## config.mk

```make
export PLATFORM = ihp-sg13g2
export DESIGN_NAME = ibex_rf_writeback
export DESIGN_NICKNAME = d
export VERILOG_FILES = /design/src/rtl/ibex_rf_writeback.sv
export SDC_FILE = /design/constraint.sdc
export NUM_CORES = 1
export LEC_CHECK = 0
export BUFFER_PORTS_ARGS = -buffer_cell sg13g2_buf_4
export CORE_UTILIZATION = 55
export CTS_CLUSTER_DIAMETER = 80
export DETAILED_ROUTE_END_ITERATION = 8
export GPL_TIMING_DRIVEN = 1
export HOLD_SLACK_MARGIN = 0.02
export PLACE_DENSITY = 0.78
export SLEW_MARGIN = 15
export SYNTH_ARGS = -nofsm -noshare
export SYNTH_HDL_FRONTEND = slang
export SYNTH_SLANG_ARGS = --single-unit
export TNS_END_PERCENT = 1
```

## constraint.sdc

```tcl
create_clock -name clk_i -period 2 [get_ports clk_i]
set_input_delay 0.3 -clock clk_i [delete_from_list [all_inputs] [get_ports clk_i]]
set_output_delay 0.3 -clock clk_i [all_outputs]
set_load 0.01 [all_outputs]
```

## src/rtl/ibex_rf_writeback.sv

```systemverilog
// Writeback arbiter in front of the flip-flop register file.
// Merges load responses and EX results onto the single write port. An EX result
// that loses the port to a load response is parked for one cycle in a skid buffer.
// A small in-order FIFO of outstanding load destinations drives the decode hazard stall.
module ibex_rf_writeback #(
  parameter bit          RV32E     = 1'b0,
  parameter int unsigned DataWidth = 32,
  parameter int unsigned LsuDepth  = 2
) (
  input  logic                 clk_i,
  input  logic                 rst_ni,
  input  logic                 ex_valid_i,
  output logic                 ex_ready_o,
  input  logic [4:0]           ex_waddr_i,
  input  logic [DataWidth-1:0] ex_wdata_i,
  input  logic                 lsu_req_i,
  output logic                 lsu_req_ready_o,
  input  logic [4:0]           lsu_waddr_i,
  input  logic                 lsu_rvalid_i,
  input  logic [DataWidth-1:0] lsu_rdata_i,
  input  logic                 lsu_err_i,
  input  logic [4:0]           id_raddr_a_i,
  input  logic [4:0]           id_raddr_b_i,
  input  logic [4:0]           id_waddr_i,
  input  logic                 id_ra_used_i,
  input  logic                 id_rb_used_i,
  input  logic                 id_we_i,
  output logic                 id_stall_o,
  output logic [4:0]           rf_waddr_o,
  output logic [DataWidth-1:0] rf_wdata_o,
  output logic                 rf_we_o,
  output logic                 protocol_err_o
);

  localparam int unsigned PtrW = (LsuDepth > 1) ? $clog2(LsuDepth) : 1;

  // Register x0 (and, for RV32E, any address with bit 4 set) is never written nor tracked.
  function automatic logic is_zero(input logic [4:0] addr);
    return (addr == 5'd0) || (RV32E && addr[4]);
  endfunction

  function automatic logic [PtrW-1:0] next_ptr(input logic [PtrW-1:0] ptr);
    return (ptr == PtrW'(LsuDepth - 1)) ? '0 : ptr + 1'b1;
  endfunction

  logic [4:0]           fifo_q [LsuDepth];
  logic [LsuDepth-1:0]  slot_vld_q, slot_vld_nxt;
  logic [PtrW-1:0]      rptr_q, wptr_q;
  logic                 buf_vld_q;
  logic [4:0]           buf_waddr_q;
  logic [DataWidth-1:0] buf_wdata_q;
  logic                 perr_q;

  logic                 fifo_empty, pop, push, buf_fill, we_raw;
  logic [31:0]          busy;

  assign fifo_empty      = ~|slot_vld_q;
  assign lsu_req_ready_o = ~&slot_vld_q;
  assign pop             = lsu_rvalid_i && !fifo_empty;
  assign push            = lsu_req_i && lsu_req_ready_o;
  assign ex_ready_o      = !buf_vld_q;
  assign buf_fill        = ex_valid_i && ex_ready_o && pop;
  assign protocol_err_o  = perr_q;

  // Write port source selection: load response, then skid buffer, then EX.
  always_comb begin
    rf_waddr_o = ex_waddr_i;
    rf_wdata_o = ex_wdata_i;
    we_raw     = 1'b0;
    if (pop) begin
      rf_waddr_o = fifo_q[rptr_q];
      rf_wdata_o = lsu_rdata_i;
      we_raw     = !lsu_err_i;
    end else if (buf_vld_q) begin
      rf_waddr_o = buf_waddr_q;
      rf_wdata_o = buf_wdata_q;
      we_raw     = 1'b1;
    end else if (ex_valid_i) begin
      we_raw     = 1'b1;
    end
  end

  assign rf_we_o = we_raw && !is_zero(rf_waddr_o);

  // Slot occupancy update; push and pop never target the same slot.
  always_comb begin
    slot_vld_nxt = slot_vld_q;
    if (pop)  slot_vld_nxt[rptr_q] = 1'b0;
    if (push) slot_vld_nxt[wptr_q] = 1'b1;
  end

  // Busy mask from pending load destinations and the parked EX destination.
  always_comb begin
    busy = '0;
    for (int i = 0; i < LsuDepth; i++) begin
      if (slot_vld_q[i] && !is_zero(fifo_q[i])) busy[fifo_q[i]] = 1'b1;
    end
    if (buf_vld_q && !is_zero(buf_waddr_q)) busy[buf_waddr_q] = 1'b1;
  end

  assign id_stall_o = (id_ra_used_i && busy[id_raddr_a_i]) ||
                      (id_rb_used_i && busy[id_raddr_b_i]) ||
                      (id_we_i      && busy[id_waddr_i])   ||
                      (ex_valid_i   && !ex_ready_o);

  // Control state: FIFO pointers/occupancy, skid valid and protocol error pulse.
  always_ff @(posedge clk_i or negedge rst_ni) begin
    if (!rst_ni) begin
      rptr_q     <= '0;
      wptr_q     <= '0;
      slot_vld_q <= '0;
      buf_vld_q  <= 1'b0;
      perr_q     <= 1'b0;
    end else begin
      slot_vld_q <= slot_vld_nxt;
      if (pop)  rptr_q <= next_ptr(rptr_q);
      if (push) wptr_q <= next_ptr(wptr_q);
      if (buf_fill)                buf_vld_q <= 1'b1;
      else if (buf_vld_q && !pop)  buf_vld_q <= 1'b0;
      perr_q <= lsu_rvalid_i && fifo_empty;
    end
  end

  // Payload storage: load destinations and the parked EX result.
  always_ff @(posedge clk_i) begin
    if (push) fifo_q[wptr_q] <= lsu_waddr_i;
    if (buf_fill) begin
      buf_waddr_q <= ex_waddr_i;
      buf_wdata_q <= ex_wdata_i;
    end
  end

endmodule

```

==> metrics.txt, run 1 <==
#FFs+latches synth=53; Clock Latency Late Sink=0.24 ns; Cell variety after synth=39; RSZ-0062 raised after global routing=true; Inserted Clock Buffers=9; Post-Route WL=23,200 um; CTS root buffer=buf_4; simple-gate share of the synthesized area=29.6%; prevailing post-synth register cell=dfrbpq_1; Crit path largest cell delay=0.22 ns; Die Y=164 um; post-route ant nets=0; Slew HR=85.5%; Layout Cell Area excl Fill=0.0118 mm2; ranking of synthesized cells by area=dfrbpq_1, mux2_1, a21oi_1; Setup CP Type=register to output port; clk sink count=53; WP data required=1.70 ns; CTS clk-pin slew, worst paths=0.05 ns; ANT cells=0; Die Width=164 um; register area=0.00263 mm2; R2R depth=6; max-slew violation count=0; first-pass GRT wire length=36,100 um; Max-Cap Viols=0; Metal3 WL=9930 um; starting density of the core=57.2%; HP Class=primary input to register; final net count=975; Final Skew=0.00608 ns; CP delay by family, top=simple AND/OR/NAND/NOR gates; TritonRoute pass-1 iters=5; xor/xnor share of the synthesized area=0.318%; worst slew pin tran=0.364 ns; status=finished with violations; I/O pins=140; Power Dens Cells=493 mW/mm2; Final Hold Fails=0; layout cell share with drive strength beyond 1=26.1%; Hold Path Depth=3; Total GRT Usage=11.8%; HPWL after DPL=18,700 um; number of H-tree levels=3; largest family of logic cells by synthesized area=simple AND/OR/NAND/NOR gates; Core Footprint=0.0160 mm2; area added between synthesis and finish=29.4%; crit path max fanout=6; Compound-Gate Fraction of Synth Area=14.0%; hold-fix buffers at CTS=0; Tap Count=0; register area share after synthesis=28.4%; vias in the first global route=5,519; Final Worst Setup Slack=-0.172 ns; Remaining DRCs=0; P_sw=1.96 mW; FMAX=460 MHz; Syn. warnings=1; final setup TNS=-0.172 ns; gpl congestion=0.603; vias per inst=6.41; Placement Rows=33; dominant cell type by area after synthesis=dfrbpq_1; Int Power=3.87 mW; die area=0.0269 mm2; grt ovf=0; Crit path depth=11; mux cell area share after synthesis=15.7%; buffers added on ports=139; Period minus WS final=2.17 ns; Clock power frac=6.8%; max-fanout violation count=0; Sw Share=33.6%; Post-Syn Instances=635; Critical Path End Type=output port; initial antenna violation count=0; placed cell count=825; synthesized cell area=0.00914 mm2; Routed Metal4 length=2180 um; CTS max path bufs=2; Cell Area, Placed=0.0111 mm2; logic gate share of total power=50.9%; failing checks=setup timing; part of the power in registers=42.4%; CP startpoint kind=register; cells along the critical path=nand3b_1 -> buf_2 -> inv_4 -> a221oi_1 -> buf_2 -> mux2_1 -> nand3_1 -> and4_1 -> a221oi_1 -> nand4_1 -> buf_4; Bufs and invs on worst path=4; Multi-input gate area=0.00558 mm2; LEAKAGE=346 nW; initial DRC count=504; WL Metal2=11,000 um; WP data arrival=1.87 ns; routed length per placed instance=26.5 um; fin cells=878; CTS tree=built; via count=5,629; final setup fails=1; Peak VDD IR=6.18 mV; syn avg cell area=14.4 um2; Slowest cell on crit path=dfrbpq_2; # fillers=741; Tcrit/Tclk final=109%; Synth top area share=28.4%; largest net degree at the start of global routing=9
[worst reg2reg max path, delay by kind of cell, from the launching register on]
family | cells | stage delay [ns]
AOI/OAI and AO/OA | 1 | 0.20
buffers and inverters | 3 | 0.59
DFF | 1 | 0.24
muxes | 1 | 0.21
and+or+nand+nor | 1 | 0.15
[placed cells by master, fill, tap and decap left out, types with 5 or more instances in the layout]
| master | count |
|---|---|
| and2_1 | 38 |
| buf_4 | 153 |
| a22oi_1 | 12 |
| nor2_1 | 70 |
| nand2b_1 | 16 |
| nor2b_1 | 8 |
| nor3_1 | 51 |
| a221oi_1 | 15 |
| nor4_1 | 15 |
| tiehi | 47 |
| buf_2 | 20 |
| nand3b_1 | 15 |
| a21oi_1 | 90 |
| buf_1 | 81 |
| nor3_2 | 11 |
| dfrbpq_2 | 17 |
| dfrbpq_1 | 36 |
| or2_1 | 5 |
| o21ai_1 | 10 |
| mux4_1 | 11 |
| nand2_1 | 16 |
| buf_8 | 5 |
| inv_1 | 20 |
| mux2_1 | 54 |
| nand4_1 | 7 |
| nand3_1 | 17 |
[flip-flops by register name, summed over array words and instances, names as in the netlist]
register and cells:
rptr_q 1, buf_vld_q 1, buf_wdata_q 32, buf_waddr_q 5, slot_vld_q 2, fifo_q 10
wptr_q 1, protocol_err_o 1
[kinds of logic after synthesis]
family / Yosys count
XOR/XNOR: 2
buffers and inverters: 87
AO/OA/AOI/OAI: 129
multiplexers: 67
AND/OR/NAND/NOR: 296
flip-flops: 53
other: 1
[routing by layer]
layer | global-route usage (%) | part of all wire (%) | up-vias
Metal5 | 0 | 0.36 | -
Metal4 | 1.23 | 9.4 | 18
Metal3 | 18.0 | 43 | 349
Metal2 | 29.4 | 48 | 2508
Metal1 | - | - | 2754
[power by group through the flow]
stage / sequential [mW] / clock [mW] / combinational [mW]
4_1_cts: 2.46 / 0.411 / 2.84
2_1_floorplan: 2.30 / 0 / 2.12
6_report: 2.47 / 0.396 / 2.97
3_5_place_dp: 2.47 / 0 / 2.58
3_3_place_gp: 2.44 / 0 / 2.53
5_1_grt: 2.52 / 0.448 / 3.20
[path summary, 6_finish.rpt]
check,startpoint,end,slack (ns)
min in group asynchronous,rst_ni,slot_vld_q[1],0.27
hold / removal,ex_waddr_i[2],buf_waddr_q[2],0.24
max in group asynchronous,rst_ni,buf_vld_q,1.70
setup reg to reg,slot_vld_q[1],buf_wdata_q[7],0.48
hold reg to reg,wptr_q,wptr_q,0.29
setup / recovery,fifo_q[0][0],id_stall_o,-0.17
[layout make-up]
type	count	area share, %
Timing Repair Buffer	250	25.2
Sequential cell	53	22.2
Inverter	22	1.33
Clock buffer	9	1.10
Multi-Input combinational cell	494	47.1
Tie cell	47	2.88
Clock inverter	3	0.138
[cell usage after synthesis (4+ instances only)]
library cell and n:
inv_1 17, nand2_1 17, nor2b_1 9, mux4_1 11, buf_4 11, or3_1 4
dfrbpq_1 53, a21oi_1 91, buf_2 12, mux2_1 54, a221oi_1 15, buf_1 26
o21ai_1 10, nand3b_1 15, a22oi_1 12, and3_1 5, nand4_1 7, and2_1 38
or4_1 4, or2_1 6, nor2_1 72, nand2b_1 17, nor4_1 17, buf_16 4
nand3_1 17, buf_8 12, nor3_1 61
[what timing repair did]
item,in CTS,in global routing
resized for setup,47,11
endpoints found under the setup margin,1,33
pin swaps,28,10
setup buffers,38,7
[metrics by stage]
step	hold slack [ns]	power, mW	util [%]	setup WS [ns]
floorplan	0.269	4.42	-	0.386
global placement	0.281	4.97	69.3	0.0764
detailed placement	0.284	5.05	69.3	0.0322
CTS	0.225	5.72	73.3	-0.0747
global route	0.213	6.17	74.0	-0.265
finish	0.240	5.83	74.0	-0.172
Note: power is estimated with default switching activity, not from simulation.
==> run 2, diff against run 1 <==
Settings changed: ABC_AREA set to 1, CTS_BUF_LIST set to sg13g2_buf_4 sg13g2_buf_8 sg13g2_buf_16.
==> metrics.txt, run 2 <==
Die Y=167 um; syn avg cell area=11.7 um2; max reg flops=32; vias in the first global route=5,777; starting density of the core=56.5%; Worst Hold Endpoint=buf_wdata_q[7]; Slew HR=87.6%; ANT cells=0; Clock Latency Late Sink=0.24 ns; Max-Cap Viols=0; Most flops, register=buf_wdata_q; CTS root buffer=buf_4; Placement Rows=34; register area share after synthesis=27.2%; R2R depth=7; Layout Cell Area excl Fill=0.0125 mm2; number of H-tree levels=3; Critical Path End Type=output port; Synth top area share=27.2%; dpl ws=0.175 ns; clk sink count=53; first-pass GRT wire length=36,900 um; prevailing post-synth register cell=dfrbpq_1; CTS tree=built; Cell Area, Placed=0.0116 mm2; final net count=1,167; HP Class=primary input to register; Metal3 WL=10,500 um; Period minus WS final=1.98 ns; Worst R2R End=buf_wdata_q[3]; CTS max path bufs=2; final setup TNS=0 ns; gpl congestion=0.581; setup slack, reg-to-reg=0.38 ns; most frequent cell on the critical path=nand2_2; top cells by count, synth=nand2_1, o21ai_1, nand3_1; Tap Count=0; Final Worst Setup Slack=0.0223 ns; Setup CP Type=register to output port; Core Footprint=0.0169 mm2; Bufs and invs on worst path=6; FMAX=506 MHz; synthesized cell area=0.00955 mm2; dominant cell type by area after synthesis=dfrbpq_1; Total GRT Usage=11.4%; Slowest cell on crit path=dfrbpq_2; crit path max fanout=6; vias per inst=5.78; CTS clk-pin slew, worst paths=0.06 ns; status=finished clean; Routed Metal4 length=2260 um; Crit path largest cell delay=0.24 ns; HPWL after DPL=19,800 um; Power Dens Cells=465 mW/mm2; WP data required=1.70 ns; HP Start=ex_wdata_i[7]; layout cell share with drive strength beyond 1=27.1%; CP delay by family, top=simple AND/OR/NAND/NOR gates; Post-Route WL=24,700 um; largest net degree at the start of global routing=9; RSZ-0062 raised after global routing=true; top flop regs=buf_wdata_q x32, fifo_q x10, buf_waddr_q x5; routed length per placed instance=23.1 um; max-fanout violation count=0; area added between synthesis and finish=30.3%; Post-Syn Instances=817; hold-fix buffers at CTS=0; LEAKAGE=368 nW; Final Hold Fails=0; most frequent cells in the layout=nand2_1, buf_4, o21ai_1; FF-to-FF Start=slot_vld_q[1]; Hold Path Depth=3; max-slew violation count=0; most common cell in the netlist=nand2_1; TritonRoute pass-1 iters=5; Peak VDD IR=12.9 mV; ranking of synthesized cells by area=dfrbpq_1, nand2_1, o21ai_1; initial DRC count=558; die area=0.0278 mm2; worst slew pin tran=0.312 ns; post-route ant nets=0; #FFs+latches synth=53; CP startpoint kind=register; Final Skew=0.00776 ns; initial antenna violation count=0; WL Metal2=11,900 um; Syn. warnings=1; most common cell after layout, fill and taps aside=nand2_1; WHS=0.249 ns; Inserted Clock Buffers=9; final setup fails=0; Cell variety after synth=31; I/O pins=140; Die Width=167 um; cells along the critical path=buf_2 -> nand3_1 -> buf_4 -> inv_1 -> nand2_1 -> nand3_1 -> buf_4 -> buf_1 -> nand2_2 -> nand2_2 -> nor2b_2 -> a21oi_1 -> nand2_1 -> nand3_1 -> nand2_2 -> nor2b_2 -> nor2_2 -> nand2_2 -> buf_4; Remaining DRCs=0; grt ovf=0; WP data arrival=1.68 ns; buffers added on ports=139; Tcrit/Tclk final=98.9%; via count=6,188
run 2: cell count changes after synthesis, sizes merged, moves of 17 or more:
cell,change
a21oi,-58
and2,-34
inv,+76
mux2,-21
nand2,+213
nand3,+69
nor3,-39
nor4,-17
o21ai,+84
run 2: worst register-to-register path, stage by stage, from the launching register on:
cell,delay (ns)
dfrbpq_2,0.24
inv_2,0.05
a21oi_1,0.27
buf_1,0.22
nand3_1,0.30
buf_4,0.18
buf_1,0.12
o21ai_1,0.10
run 2: logic make-up (layout without fill, tap and decap cells):
| kind of cell | count (synthesis) | in the layout | synth area share [%] |
|---|---|---|---|
| flip-flops | 53 | 53 | 27.2 |
| multiplexers | 35 | 35 | 6.65 |
| buffers and inverters | 151 | 358 | 14.2 |
| other | 1 | 47 | 0.0760 |
| XOR/XNOR | 2 | 2 | 0.304 |
| AO/OA/AOI/OAI | 134 | 134 | 13.1 |
| AND/OR/NAND/NOR | 441 | 441 | 38.6 |
run 2: worst max path at each step:
stage | slack (ns) | start | cells after the start | to
6_report | 0.02 | buf_waddr_q[3] | 19 | id_stall_o
5_1_grt | -0.10 | slot_vld_q[1] | 16 | id_stall_o
4_1_cts | -0.03 | fifo_q[1][3] | 14 | id_stall_o
3_5_place_dp | 0.17 | buf_waddr_q[1] | 15 | id_stall_o
3_3_place_gp | 0.18 | buf_waddr_q[1] | 16 | id_stall_o
2_1_floorplan | 0.59 | id_waddr_i[1] | 12 | id_stall_o
run 2: power by group:
group          internal (mW)  switching [mW]
logic                   1.37            1.55
registers               2.14           0.322
clock network          0.171           0.234
total                   3.68            2.11
run 2: area by class of cell:
class	instances	area, um2
multi-input combinational	612	5660
sequential	53	2630
tie	47	341
timing repair buffer	248	3040
inverter	98	635
clock inverter	3	16.3
fill	819	4450
clock buffer	9	131
run 2: per-stage QoR:
stage,power [mW],utilization (%),cells
final,5.79,73.7,1070
after global placement,4.88,68.5,1001
after CTS,5.40,69.8,1017
after detailed placement,4.97,68.5,1001
after global routing,6.14,73.7,1070
after floorplan,4.24,-,863
run 2: what timing repair did:
item | in CTS | in global routing
pin swaps | 4 | 28
endpoints found under the setup margin | 5 | 28
cloned | 0 | 0
gates resized for setup | 6 | 46
setup buffers | 4 | 54
run 2: per-layer routing:
metal	up-vias	GRT usage [%]	share of wire (%)
Metal5	-	0	0.13
Metal4	7	0.540	9.1
Metal2	2704	29.3	48
Metal1	3124	-	-
Metal3	353	17.1	42
==> run 3, diff against run 2 <==
Settings changed: BUFFER_PORTS_ARGS -buffer_cell sg13g2_buf_4 to not set, DONT_BUFFER_PORTS set to 1, PLACE_DENSITY 0.78 to 0.68, RECOVER_POWER set to 50.
==> metrics.txt, run 3 (synthesis gave the netlist of run 2 again) <==
status=finished clean; vias per inst=6.10; CTS root buffer=buf_4; Crit path depth=14; clk sink count=53; worst slew pin tran=0.302 ns; top flop regs=buf_wdata_q x32, fifo_q x10, buf_waddr_q x5; total power draw=4.98 mW; CTS clk-pin slew, worst paths=0.05 ns; most frequent cell on the critical path=nand2_1; initial antenna violation count=0; area added between synthesis and finish=2.94%; Slew HR=88.0%; Remaining DRCs=0; Inserted Clock Buffers=9; post-route ant nets=0; Period minus WS final=1.94 ns; layout cell share with drive strength beyond 1=13.0%; Bufs and invs on worst path=2; crit path max fanout=5; Worst R2R End=buf_wdata_q[25]; final net count=975; WP data required=1.70 ns; final setup fails=0; HP Class=primary input to asynchronous set/reset pin; Post-Route WL=21,700 um; HPWL after DPL=17,700 um; Slowest cell on crit path=nand3_1; final core occ=58.2%; Final Skew=0.00602 ns; die area=0.0278 mm2; cells along the critical path=inv_1 -> nand3_1 -> buf_1 -> nor2_1 -> a21oi_1 -> nand2_1 -> nand2_1 -> and2_1 -> a21oi_1 -> nand2_1 -> nand2_1 -> nor2b_2 -> nor2_2 -> nand2_2; largest net degree at the start of global routing=11; vias in the first global route=5,188; CP startpoint kind=register; max reg flops=32; max-fanout violation count=0; crit path from=fifo_q[0][1]; setup slack, reg-to-reg=0.40 ns; buffers added on ports=0; Setup CP Type=register to output port; Clock Latency Late Sink=0.23 ns; max-slew violation count=0; I/O pins=140; Tcrit/Tclk final=96.9%; initial DRC count=386; most frequent cells in the layout=nand2_1, o21ai_1, nand3_1; most common cell after layout, fill and taps aside=nand2_1; Core Footprint=0.0169 mm2; Power Dens Cells=506 mW/mm2; first-pass GRT wire length=33,500 um; Final Hold Fails=0; Placement Rows=34; routed length per placed instance=24.7 um; FF-to-FF Start=slot_vld_q[1]; RSZ-0062 raised after global routing=true; Max-Cap Viols=0; grt ovf=0; Die Y=167 um; WP data arrival=1.64 ns; Tap Count=0; R2R depth=8; starting density of the core=56.5%; Critical Path End Type=output port; Most flops, register=buf_wdata_q; gpl congestion=0.577; LEAKAGE=473 nW; CP delay by family, top=simple AND/OR/NAND/NOR gates; TritonRoute pass-1 iters=5; WHS=0.162 ns; Crit path largest cell delay=0.24 ns; Die Width=167 um; FMAX=516 MHz; via count=5,352; Worst Setup EP=id_stall_o; # fillers=1,008; Total GRT Usage=10.3%; Peak VDD IR=12.9 mV; number of H-tree levels=3; ANT cells=0; CTS max path bufs=2; CTS tree=built
run 3: cell count changes in the layout (fill, tap and decap cells not counted), moves of 3 or more:
| cell | change |
|---|---|
| a21oi_1 | +4 |
| buf_1 | -36 |
| buf_2 | -3 |
| dfrbpq_2 | -6 |
| nor2_2 | -3 |
| nand2_2 | -6 |
| buf_8 | -5 |
| nand2_1 | +6 |
| nor2_1 | +3 |
| buf_4 | -148 |
| dfrbpq_1 | +6 |
| a21oi_2 | -4 |
run 3: where the power goes:
part | switching (mW) | internal, mW
logic | 1.34 | 0.793
clock network | 0.232 | 0.171
registers | 0.315 | 2.13
total | 1.89 | 3.09
run 3: cell type report:
| class | instances | area [um2] | share of cell area (%) |
|---|---|---|---|
| sequential | 53 | 2620 | 26.6 |
| tie | 47 | 341 | 3.47 |
| clock buffer | 9 | 131 | 1.33 |
| clock inverter | 3 | 16.3 | 0.166 |
| multi-input combinational | 612 | 5610 | 57.1 |
| timing repair buffer | 56 | 484 | 4.93 |
| inverter | 98 | 631 | 6.42 |
run 3: stage by stage:
step	area [um2]	setup slack, ns	setup TNS (ns)	instances
2_1_floorplan	9890	0.585	0	863
3_3_place_gp	9530	0.255	0	857
3_5_place_dp	9530	0.217	0	857
4_1_cts	9700	0.00149	0	872
5_1_grt	9830	-0.0787	-0.321	878
6_report	9830	0.0621	0	878
run 3: timing repair:
action,CTS,global route
pin swaps,1,8
gates resized for setup,1,23
setup buffers,3,6
setup endpoints to repair,1,13
hold buffers,0,0
gates cloned,0,0
run 3: worst min-delay path by stage:
stage,to,cells after the start,slack [ns],startpoint
6_report,wptr_q,0,0.16,rst_ni
5_1_grt,protocol_err_o,0,0.13,rst_ni
4_1_cts,protocol_err_o,0,0.15,rst_ni
3_5_place_dp,buf_wdata_q[4],2,0.28,buf_wdata_q[4]
3_3_place_gp,buf_wdata_q[2],2,0.28,buf_wdata_q[2]
2_1_floorplan,buf_wdata_q[0],2,0.27,buf_wdata_q[0]
run 3: metal layers:
layer	vias up	share of wire [%]	global-route usage (%)	wire length [um]
Metal5	-	0.17	0	37
Metal2	2433	52	26.0	11300
Metal3	174	44	16.2	9540
Metal4	4	3.9	0.164	845
Metal1	2741	-	-	-
